--- config.mk ---
export PLATFORM = ihp-sg13g2
export DESIGN_NAME = btn_debounce_sync
export DESIGN_NICKNAME = d
export VERILOG_FILES = /design/src/rtl/btn_pkg.sv /design/src/rtl/btn_debounce_sync_sync_2ff.sv /design/src/rtl/btn_debounce_sync.sv
export SDC_FILE = /design/constraint.sdc
export NUM_CORES = 1
export LEC_CHECK = 0
export BUFFER_PORTS_ARGS = -buffer_cell sg13g2_buf_2
export CAP_MARGIN = 0
export CORE_MARGIN = 35
export CORE_UTILIZATION = 25
export DETAILED_ROUTE_END_ITERATION = 12
export PLACE_DENSITY = 0.48
export SKIP_CTS_REPAIR_TIMING = 1
export SLEW_MARGIN = 20
export SYNTH_ARGS = -nofsm -noshare
export SYNTH_HDL_FRONTEND = slang
export SYNTH_SLANG_ARGS = --single-unit
--- constraint.sdc ---
create_clock -name clk -period 1.45 [get_ports clk]
set_clock_uncertainty 0.1 [all_clocks]
set_input_delay 0.2175 -clock clk [delete_from_list [all_inputs] [get_ports clk]]
set_output_delay 0.2175 -clock clk [all_outputs]
set_load 0.03 [all_outputs]
--- src/rtl/btn_pkg.sv ---
// Shared types and helpers for the button debouncer.
package btn_pkg;

  // Debounce FSM: two stable idle states, each with a waiting state
  // that confirms a candidate new level.
  typedef enum logic [1:0] {
    S_LOW,
    S_WAIT_HIGH,
    S_HIGH,
    S_WAIT_LOW
  } btn_state_t;

  // Stability counter width; never narrower than one bit so that
  // STABLE_CYCLES == 1 still yields a legal vector.
  function automatic int cnt_width(int n);
    return (n <= 1) ? 1 : $clog2(n);
  endfunction

endpackage

--- src/rtl/btn_debounce_sync_sync_2ff.sv ---
// Two-stage synchronizer for a single asynchronous input bit.
// Reusable for any other asynchronous level input.
module sync_2ff
  import btn_pkg::*;
(
  input  logic clk,
  input  logic reset,
  input  logic d,
  output logic q
);

  logic s1_q;
  logic s2_q;

  // Shift the raw input through two flops; only the second stage leaves.
  always_ff @(posedge clk) begin
    if (reset) begin
      s1_q <= 1'b0;
      s2_q <= 1'b0;
    end else begin
      s1_q <= d;
      s2_q <= s1_q;
    end
  end

  assign q = s2_q;

endmodule

--- src/rtl/btn_debounce_sync.sv ---
// Button/switch conditioner: synchronizes a raw input, rejects glitches
// shorter than the stability window, and emits a debounced level,
// single-cycle rise/fall pulses and a wrapping press counter.
module btn_debounce_sync
  import btn_pkg::*;
#(
  parameter int STABLE_CYCLES = 4,
  parameter int PRESS_W       = 8
) (
  input  logic               clk,
  input  logic               reset,
  input  logic               btn_in,
  output logic               btn_level,
  output logic               btn_rise,
  output logic               btn_fall,
  output logic [PRESS_W-1:0] press_count
);

  localparam int CNT_W = cnt_width(STABLE_CYCLES);
  localparam logic [CNT_W-1:0] CNT_MAX = CNT_W'(STABLE_CYCLES - 1);

  logic               btn_sync;

  btn_state_t         state_q, state_d;
  logic [CNT_W-1:0]   cnt_q, cnt_d;
  logic               level_q, level_d;
  logic               rise_q, rise_d;
  logic               fall_q, fall_d;
  logic [PRESS_W-1:0] count_q, count_d;

  sync_2ff u_sync (
    .clk   (clk),
    .reset (reset),
    .d     (btn_in),
    .q     (btn_sync)
  );

  // State, counter and output registers; reset overrides everything.
  always_ff @(posedge clk) begin
    if (reset) begin
      state_q <= S_LOW;
      cnt_q   <= '0;
      level_q <= 1'b0;
      rise_q  <= 1'b0;
      fall_q  <= 1'b0;
      count_q <= '0;
    end else begin
      state_q <= state_d;
      cnt_q   <= cnt_d;
      level_q <= level_d;
      rise_q  <= rise_d;
      fall_q  <= fall_d;
      count_q <= count_d;
    end
  end

  // Next-state logic: a candidate level must persist for the whole window
  // in a WAIT state; any reversal drops back to the idle state it came from.
  always_comb begin
    state_d = state_q;
    cnt_d   = cnt_q;
    level_d = level_q;
    rise_d  = 1'b0;
    fall_d  = 1'b0;
    count_d = count_q;

    unique case (state_q)
      S_LOW: begin
        if (btn_sync) begin
          state_d = S_WAIT_HIGH;
          cnt_d   = '0;
        end
      end

      S_WAIT_HIGH: begin
        if (!btn_sync) begin
          state_d = S_LOW;
        end else if (cnt_q == CNT_MAX) begin
          state_d = S_HIGH;
          level_d = 1'b1;
          rise_d  = 1'b1;
          count_d = count_q + PRESS_W'(1);
        end else begin
          cnt_d = cnt_q + CNT_W'(1);
        end
      end

      S_HIGH: begin
        if (!btn_sync) begin
          state_d = S_WAIT_LOW;
          cnt_d   = '0;
        end
      end

      S_WAIT_LOW: begin
        if (btn_sync) begin
          state_d = S_HIGH;
        end else if (cnt_q == CNT_MAX) begin
          state_d = S_LOW;
          level_d = 1'b0;
          fall_d  = 1'b1;
        end else begin
          cnt_d = cnt_q + CNT_W'(1);
        end
      end

      default: begin
        state_d = S_LOW;
        cnt_d   = '0;
      end
    endcase
  end

  assign btn_level   = level_q;
  assign btn_rise    = rise_q;
  assign btn_fall    = fall_q;
  assign press_count = count_q;

endmodule

Word level (Yosys, flattened, before mapping)
Cells that the tools add are included.
Storage, ports and cells
  input bits: 3
  logic and storage cells: 52
  flip-flop bits (word level): 17
Operators by class
  equal/unequal tests: 12
  reductions and logical operators: 8
  add/sub/neg operators: 2
  bitwise logic cells: 3
  multiplexer cells: 19
Operators by type and width (count)
  $mux 2: 11
  $pmux 2 s4: 2
  $add 8x1->8 const B: 1
  $ne 2x2->1 const B: 4
  $reduce_and 4->1: 2
  $eq 2x2->1 const B: 3
  $reduce_or 3->1: 2
  $mux 1: 5
  $reduce_and 5->1: 1
  $ne 2x1->1 const B: 2
  $ne 3x2->1 const B: 1
  $ne 3x3->1 const B: 1
  $not 1->1: 3
  $reduce_and 3->1: 1
  $add 2x1->2 const B: 1
  $eq 2x1->1 const B: 1
  $logic_not 2->1: 1
  $pmux 1 s2: 1
  $reduce_bool 2->1: 1

Depth between registers and ports, before layout
Gate-level depths: netlist of run 1.
  depth after elaboration: 4
  gate-level depth with buffers: 5
  depth with buffers taken out: 4

Hierarchy
From an unflattened synthesis of run 1, not the netlist that was laid out.
Second synthesis, totals
  cells, all modules: 76
  area, all modules: 1395.3 um2
By module, submodules not included
  btn_debounce_sync: times used 1, cells each 71, seq. area each 734.8 um2, area an instance 1271.9 um2
  sync_2ff: times used 1, cells each 5, seq. area each 98.0 um2, area an instance 123.4 um2

Worst setup path before layout of run 1
No wires, ideal clock.
  kind: flip-flop to flip-flop
  start point: register count_q[0] (netlist: press_count[0])
  end point: register count_q[5] (netlist: press_count[5])
  setup slack: 0.447 ns
  clock period less this slack: 1.003 ns
  required time: 1.226 ns
  library setup time: 0.124 ns
  arrival time: 0.779 ns
  cell stages (with the launch flop): 5
  cells stage by stage: dfrbpq_1 nand3_1 nor4_1 xnor2_1 nor2_1
On the way
  word-level cells in the longest chain between the ends: 1
Ends and longest elaborated chain
  start: declaration: RTL line btn_debounce_sync.sv:29  | logic [PRESS_W-1:0] count_q, count_d;
  start signal: assignment: RTL line btn_debounce_sync.sv:53  | count_q <= count_d;
  $add 8x1->8: RTL line btn_debounce_sync.sv:82  | count_d = count_q + PRESS_W'(1);
Every way passes these cells.
A chain may end at the register's enable or synchronous reset.

Final worst setup path of run 1
  start point: register u_sync.s2_q (netlist: u_sync.q)
  end point: register count_q[7] (netlist: press_count[7])
On the way
  word-level cells in the longest chain between the ends: 1
Ends and longest elaborated chain
  start: declaration: RTL line btn_debounce_sync_sync_2ff.sv:13  | logic s2_q;
  start signal: assignment: RTL line btn_debounce_sync_sync_2ff.sv:22  | s2_q <= s1_q;
  $reduce_and 3->1 (no line)
Every way passes these cells.

==> results of run 1 <==
==> power by group <==
group	switching, mW	total, mW	internal, mW
logic	0.0144	0.0217	0.00731
registers	0.00281	0.643	0.640
clock network	0.112	0.245	0.133
==> flip-flops by register name, summed over array words and instances (netlist names) <==
| signal | cells |
|---|---|
| u_sync.q | 1 |
| u_sync.s1_q | 1 |
| btn_level | 1 |
| cnt_q | 2 |
| btn_fall | 1 |
| press_count | 8 |
| btn_rise | 1 |
| state_q | 2 |
==> layout make-up <==
type / count / share of cell area (%)
multi-input cells: 50 / 29.7
tie cells: 17 / 7.08
repair buffers: 18 / 8.84
clock buffers: 5 / 4.16
clock inverters: 3 / 0.937
flip-flops and latches: 17 / 47.8
inverters: 5 / 1.56
==> worst paths after layout <==
| kind | start | end | slack, ns | cells past startpoint |
|---|---|---|---|---|
| setup / recovery | u_sync.q$_SDFF_PP0_ | press_count[7]$_SDFFE_PP0P_ | 0.33 | 5 |
| hold / removal | reset | state_q[0]$_SDFFE_PP0P_ | 0.07 | 2 |
| setup reg to reg | u_sync.q$_SDFF_PP0_ | press_count[7]$_SDFFE_PP0P_ | 0.33 | 5 |
| hold reg to reg | u_sync.s1_q$_SDFF_PP0_ | u_sync.q$_SDFF_PP0_ | 0.16 | 1 |
==> kinds of logic (layout without fill, tap and decap cells) <==
group	Yosys count	after routing	share of synthesized area, %
xor+xnor	10	10	10.2
simple gates	35	35	23.0
other cells	1	17	0.510
buf+inv	9	31	4.59
flops	17	17	58.5
compound gates	5	5	3.19
==> cells in the final DEF (no fill, tap or decap), types with 5 or more instances in the layout <==
master    Yosys  layout
buf_1         2       5
nor2_1       11      11
buf_4         1       5
tiehi         1      17
buf_2         1      13
dfrbpq_1     17      17
nor3_1        6       6
xnor2_1       9       9
inv_1         5       8
==> per-layer routing <==
layer   GRT usage [%]  up-vias
Metal5              0        -
Metal3           2.50        4
Metal1              -      327
Metal4              0        0
Metal2           4.07      220
==> synthesized netlist by cell type (2+ instances only) <==
library cell,count,area (um2)
nor4_1,2,21.8
nor2b_1,2,18.1
nand3_1,3,27.2
buf_1,2,14.5
xnor2_1,9,131
nor2_1,11,79.8
a21oi_1,4,36.3
nand2_1,4,29.0
nor3_1,6,54.4
dfrbpq_1,17,833
inv_1,5,27.2
nand2b_1,2,18.1
nor4_2,2,43.5
nand4_1,2,21.8
==> metrics by stage <==
stage               utilization (%)  total power, mW  cell area (um2)
finish                         32.2            0.909             1740
global route                   32.2            0.944             1740
CTS                            32.2            0.921             1740
detailed placement             30.6            0.672             1650
global placement               30.6            0.672             1650
floorplan                         -            0.665             1540
==> impl_metrics.json, run 1 <==
{
  "finalCritPeriodShare_pct": 76.9,
  "overflow": 0,
  "place_inst": 107,
  "rows": 19,
  "start_util_pct": 26.3,
  "dp_slack_ns": 0.330,
  "dp_hpwl_mm": 1.85,
  "grt_pass1_vias": 576,
  "worstSkewPairLatency_ns": 0.19,
  "synth_seq_cells": 17,
  "cp_num_buf_inv": 1,
  "synth_area_mm2": 0.00142,
  "cts_buffers": 5,
  "clock_path_buffers": 2,
  "firstDrtPassIters": 4,
  "wl_metal4_um": 12,
  "cp_top_family": "simple AND/OR/NAND/NOR gates",
  "post-route-min-period_ns": 1.12,
  "hold_viol_final": 0,
  "cts-root-buf": "buf_4",
  "synth-warning-count": 1,
  "route.metal3.wl_um": 942,
  "ant_nets": 0,
  "p_leak_nw": 231,
  "start_kind": "register",
  "synthCells": 77,
  "finalWeightedCongestion": 0.494,
  "drv_fanout": 0,
  "worst-setup-path-type": "register to register",
  "fin_nets": 117,
  "routed.top_layer": "Metal4",
  "htreeDepth": 2,
  "io_pins": 14,
  "layout.cells.non_filler": 115,
  "status": "completed",
  "postSynthAreaPerCell_um2": 18.5,
  "grt_pass1_wl_mm": 3.61,
  "max-vdd-ir-drop_mv": 4.88,
  "fill_cells": 376,
  "seqCellArea_um2": 833,
  "cp_slowest_cell": "dfrbpq_1",
  "synth.distinct_cells": 20,
  "grt_max_degree": 9,
  "wl_metal2_mm": 1.37,
  "track_usage_pct": 1.60,
  "antenna_found_initial": 0,
  "synth-main-ff-cell": "dfrbpq_1",
  "fin_setup_tns_ns": 0,
  "setup_ws_ns": 0.334,
  "max_freq_ghz": 0.896,
  "taps": 0,
  "hold_path_class": "input pin to register",
  "cp_max_fo": 5,
  "ys_seq_area_share_pct": 58.5,
  "multiInputGateArea_um2": 517,
  "die_x_um": 145,
  "setup_violations": 0,
  "final_max_slew_viol_count": 0,
  "clkTransAtPathRegs_ns": 0.04,
  "required_ns": 1.42,
  "wl_mm": 2.32,
  "grt_setup_unrepaired": "no",
  "relSlewSlack_pct": 93.0,
  "cts_tree": "done",
  "worst_pin_slew_ns": 0.176,
  "synthToLayoutAreaGrowth_pct": 22.6,
  "drt-wirelength-per-cell_um": 20.2,
  "io_buffers": 13,
  "antenna_cells": 0,
  "cp.arrival_ns": 1.08,
  "design.core.area_mm2": 0.00541,
  "viasPerCell": 4.79,
  "drtIter0Drc": 22,
  "die-area_mm2": 0.0211,
  "via_count": 551,
  "cap_violations": 0,
  "whs_ns": 0.0721,
  "post-route-drc-count": 0,
  "cts.sinks": 17,
  "die-height_um": 145,
  "path_cells": "nand4_1 -> buf_1 -> nor4_2 -> xnor2_1 -> nor2_1",
  "cp-end-kind": "register",
  "max_stage_delay_ns": 0.24,
  "drive_above_1_share_pct": 17.4,
  "pwr_density_cell_mw_per_mm2": 522
}
Power figures use the tool's default switching activity.
==> run 2: changes to the inputs <==
clock period = 1.2 ns   (was 1.45 ns; I/O delays follow)
==> run 2 against run 1 <==
Compared with the run above:
- global-route usage about the same
- critical endpoint is now press_count[1]$_SDFFE_PP0P_
- power up 20%
- combinational power increased by 23%
==> impl_metrics.json, run 2 (same netlist as run 1, synthesis figures left out) <==
{
  "status": "completed",
  "viasPerCell": 4.82,
  "dp_hpwl_mm": 1.80,
  "drive_above_1_share_pct": 17.4,
  "taps": 0,
  "track_usage_pct": 1.58,
  "grt_pass1_wl_mm": 3.54,
  "cp_max_fo": 7,
  "wl_metal4_um": 18,
  "die-area_mm2": 0.0211,
  "cts_buffers": 5,
  "drt-wirelength-per-cell_um": 19.6,
  "post-route-drc-count": 0,
  "htreeDepth": 2,
  "ant_nets": 0,
  "finalWeightedCongestion": 0.494,
  "relSlewSlack_pct": 93.0,
  "fin_setup_tns_ns": 0,
  "overflow": 0,
  "cp_slowest_cell": "dfrbpq_1",
  "design.core.area_mm2": 0.00541,
  "dpl_cell_area_mm2": 0.00165,
  "cts-root-buf": "buf_4",
  "die_x_um": 145,
  "via_count": 554,
  "wl_mm": 2.26,
  "fill_cells": 368,
  "drtIter0Drc": 11,
  "clkTransAtPathRegs_ns": 0.04,
  "cp.arrival_ns": 1.09,
  "worst-setup-path-type": "register to register",
  "p_leak_nw": 231,
  "required_ns": 1.17,
  "clock_path_buffers": 2,
  "design_area_mm2": 0.00174,
  "grt_setup_unrepaired": "no",
  "final_cell_mix": "dfrbpq_1 (17), tiehi (17), buf_2 (13), nor2_1 (11), xnor2_1 (9)",
  "antenna_found_initial": 0,
  "io_pins": 14,
  "route.metal3.wl_um": 906,
  "io_buffers": 13,
  "start_kind": "register",
  "path_cells": "nand4_1 -> buf_1 -> buf_1 -> nor3_1 -> xnor2_1 -> nor2_1",
  "final_max_slew_viol_count": 0,
  "cap_violations": 0,
  "max_stage_delay_ns": 0.24,
  "worstSkewPairLatency_ns": 0.18,
  "worst_pin_slew_ns": 0.176,
  "hold_viol_final": 0,
  "pwr_density_cell_mw_per_mm2": 628,
  "max_freq_ghz": 0.892,
  "cts_tree": "done",
  "largest_reg_flops": 8,
  "rows": 19,
  "wl_metal2_mm": 1.33,
  "start_util_pct": 26.3,
  "cp_common_cell": "buf_1",
  "die-height_um": 145,
  "finalCritPeriodShare_pct": 93.4,
  "grt_max_degree": 9,
  "max-vdd-ir-drop_mv": 12.5,
  "drv_fanout": 0,
  "synthToLayoutAreaGrowth_pct": 22.6,
  "cts.sinks": 17,
  "firstDrtPassIters": 4,
  "cp-end-kind": "register",
  "antenna_cells": 0,
  "setup_violations": 0,
  "post-route-min-period_ns": 1.12,
  "hold_path_class": "input pin to register",
  "fin_nets": 117,
  "grt_pass1_vias": 577
}
==> run 2: cell counts in the layout (fill, tap and decap cells not counted) <==
Identical to the previous run, type by type.
==> run 2: path summary, 6_finish.rpt <==
check             depth (start not counted)              startpoint  slack (ns)                           to
setup / recovery                          6     u_sync.q$_SDFF_PP0_        0.08  press_count[1]$_SDFFE_PP0P_
hold / removal                            2                   reset        0.03       btn_level$_SDFFE_PP0P_
setup reg to reg                          6     u_sync.q$_SDFF_PP0_        0.08  press_count[1]$_SDFFE_PP0P_
hold reg to reg                           1  u_sync.s1_q$_SDFF_PP0_        0.16          u_sync.q$_SDFF_PP0_
==> run 2: stage by stage <==
| step | hold slack (ns) | setup slack, ns | instances | power (mW) | utilization (%) |
|---|---|---|---|---|---|
| floorplan | 0.146 | 0.197 | 93 | 0.804 | - |
| global placement | 0.154 | 0.0811 | 107 | 0.812 | 30.6 |
| detailed placement | 0.154 | 0.0951 | 107 | 0.812 | 30.6 |
| CTS | 0.0219 | 0.0771 | 115 | 1.11 | 32.2 |
| global route | 0.0144 | 0.00128 | 115 | 1.14 | 32.2 |
| finish | 0.0261 | 0.0791 | 115 | 1.10 | 32.2 |
==> run 2: final cells by class <==
| type | count | area, um2 | share of cell area, % |
|---|---|---|---|
| clock buffers | 5 | 72.6 | 4.16 |
| tie cells | 17 | 123 | 7.08 |
| clock inverters | 3 | 16.3 | 0.937 |
| multi-input cells | 50 | 517 | 29.7 |
| inverters | 5 | 27.2 | 1.56 |
| flip-flops and latches | 17 | 833 | 47.8 |
| repair buffers | 18 | 154 | 8.84 |
==> run 2: critical path: cells and delay by family, from the launching register on <==
kind	cells	cell delay, ns
buffers and inverters	2	0.30
flip-flops	1	0.24
AND/OR/NAND/NOR	3	0.25
XOR/XNOR	1	0.11
==> run 2: routing by layer <==
metal / track usage [%] / share of wire (%)
Metal2: 4.05 / 59
Metal3: 2.44 / 40
Metal4: 0 / 0.80
Metal5: 0 / 0
==> run 2: power by group <==
group          internal, mW  total [mW]  switching [mW]
clock network         0.160       0.292           0.131
registers             0.774       0.777         0.00337
logic               0.00884      0.0267          0.0178
==> run 3: changes to the inputs <==
CTS_CLUSTER_DIAMETER = 50   (was unset)
PLACE_DENSITY = 0.49   (was 0.48)
clock period = 0.9 ns   (was 1.2 ns; I/O delays follow)
==> run 3 against run 2 <==
Compared with the run above:
- the flow now finishes with violations (negative setup slack)
- count of clock-buffer cells in the layout stayed put
- register-to-register slack got worse by 0.16 ns
- sequential power is 34% higher
- clock power increased by 35%
- die area unchanged
- via count grew 16%
- critical endpoint is now press_count[3]$_SDFFE_PP0P_
==> impl_metrics.json, run 3 (same netlist as run 1, synthesis figures left out) <==
{
  "max_stage_delay_ns": 0.19,
  "setup_violations": 8,
  "finalWeightedCongestion": 0.500,
  "io_buffers": 13,
  "p_int_mw": 1.26,
  "violations": "negative setup slack",
  "firstDrtPassIters": 4,
  "fin_setup_tns_ns": -0.459,
  "grt_pass1_wl_mm": 3.87,
  "final_common_cell": "buf_2",
  "cts_tree": "done",
  "seq_power_share_pct": 70.4,
  "relSlewSlack_pct": 91.9,
  "grt_pass1_vias": 598,
  "htreeDepth": 2,
  "cp.arrival_ns": 0.96,
  "finalCritPeriodShare_pct": 109,
  "drt-wirelength-per-cell_um": 19.3,
  "setup_ws_ns": -0.0840,
  "antenna_found_initial": 0,
  "path_cells": "nand4_1 -> buf_4 -> buf_1 -> nor3_2 -> xnor2_1 -> nor2_1",
  "worst_pin_slew_ns": 0.203,
  "p_clk_share_pct": 26.8,
  "max_freq_ghz": 1.02,
  "dp_slack_ns": -0.0614,
  "worstSkewPairLatency_ns": 0.19,
  "drive_above_1_share_pct": 32.4,
  "drtIter0Drc": 15,
  "post-route-min-period_ns": 0.984,
  "cts-root-buf": "buf_4",
  "die-height_um": 145,
  "wl_mm": 2.62,
  "seqCellArea_um2": 851,
  "cts.sinks": 17,
  "wl_metal2_mm": 1.59,
  "hold_path_class": "input pin to register",
  "multiInputGateArea_um2": 546,
  "die-area_mm2": 0.0211,
  "clkTransAtPathRegs_ns": 0.04,
  "max-vdd-ir-drop_mv": 4.52,
  "worst-setup-path-type": "register to register",
  "timing.rr.end": "press_count[3]$_SDFFE_PP0P_",
  "p_switching_uw": 210,
  "hold_viol_final": 0,
  "grt_max_degree": 9,
  "cp_slowest_cell": "dfrbpq_2",
  "combinationalPowerShare_pct": 2.9,
  "route.metal3.wl_um": 981,
  "track_usage_pct": 1.77,
  "wl_metal4_um": 49,
  "start_util_pct": 26.3,
  "cap_violations": 0,
  "clock_path_buffers": 2,
  "cts_buffers": 5,
  "taps": 0,
  "cp_max_fo": 8,
  "overflow": 0,
  "fill_cells": 353,
  "fin_nets": 138,
  "crit_path_start": "cnt_q[1]$_SDFFE_PP0P_",
  "rows": 19,
  "r2r_cells": 6,
  "regToRegSetupSlack_ns": -0.08,
  "design.core.area_mm2": 0.00541,
  "netSwitchingFraction_pct": 14.2,
  "start_kind": "register",
  "pwr_density_cell_mw_per_mm2": 730,
  "viasPerCell": 4.71,
  "grt_setup_unrepaired": "yes",
  "largest_reg_flops": 8,
  "via_count": 640,
  "die_x_um": 145,
  "ant_nets": 0,
  "final_max_slew_viol_count": 0,
  "required_ns": 0.87,
  "io_pins": 14,
  "dp_hpwl_mm": 2.10,
  "cp-end-kind": "register",
  "p_leak_nw": 220,
  "drv_fanout": 0,
  "antenna_cells": 0,
  "synthToLayoutAreaGrowth_pct": 41.8,
  "status": "finished with violations",
  "endpoint": "press_count[3]$_SDFFE_PP0P_",
  "post-route-drc-count": 0,
  "r2r_start": "cnt_q[1]$_SDFFE_PP0P_",
  "final_cell_mix": "buf_2 (18), tiehi (17), buf_1 (16), dfrbpq_2 (10)"
}
run 3: cell count changes in the layout (fill, tap and decap cells not counted), sizes merged:
cell / previous run / this run
dlygate4sd3: 0 / 1
buf: 23 / 43
run 3: through the flow:
stage / instances / utilization (%) / hold WS (ns) / instance area, um2 / power [mW]
detailed placement: 121 / 33.0 / 0.158 / 1780 / 1.09
global route: 136 / 37.3 / 0.0197 / 2020 / 1.53
floorplan: 93 / - / 0.125 / 1550 / 1.07
CTS: 129 / 34.6 / -0.0150 / 1870 / 1.49
finish: 136 / 37.3 / 0.0139 / 2020 / 1.47
global placement: 121 / 33.0 / 0.153 / 1780 / 1.09
run 3: area by class of cell:
cell class | count | area share [%]
Tie cell | 17 | 6.12
Clock buffer | 5 | 3.60
Inverter | 5 | 1.35
Multi-Input combinational cell | 50 | 27.1
Timing Repair Buffer | 39 | 18.9
Sequential cell | 17 | 42.2
Clock inverter | 3 | 0.809
run 3: metal layers:
metal	global-route usage, %	share of wire, %
Metal4	0	1.9
Metal3	2.45	37
Metal5	0	0
Metal2	4.88	61
run 3: critical path, delay by kind of cell, from the launching register on:
kind,cells,cell delay (ns)
simple gates,3,0.26
buf+inv,2,0.22
flops,1,0.19
xor+xnor,1,0.10
run 3: how the worst min path moves through the flow:
stage,depth (start not counted),startpoint,end
5_1_grt,2,reset,state_q[1]$_SDFFE_PP0P_
3_3_place_gp,1,u_sync.s1_q$_SDFF_PP0_,u_sync.q$_SDFF_PP0_
2_1_floorplan,1,btn_in,u_sync.s1_q$_SDFF_PP0_
6_report,2,reset,state_q[1]$_SDFFE_PP0P_
3_5_place_dp,1,u_sync.s1_q$_SDFF_PP0_,u_sync.q$_SDFF_PP0_
4_1_cts,2,btn_in,u_sync.s1_q$_SDFF_PP0_
run 3: power groups by stage:
stage / Sequential (mW) / Combinational [mW] / Clock (mW)
CTS: 1.04 / 0.0393 / 0.415
global placement: 1.05 / 0.0396 / 0
finish: 1.04 / 0.0421 / 0.394
global route: 1.04 / 0.0481 / 0.445
detailed placement: 1.05 / 0.0392 / 0
floorplan: 1.05 / 0.0218 / 0
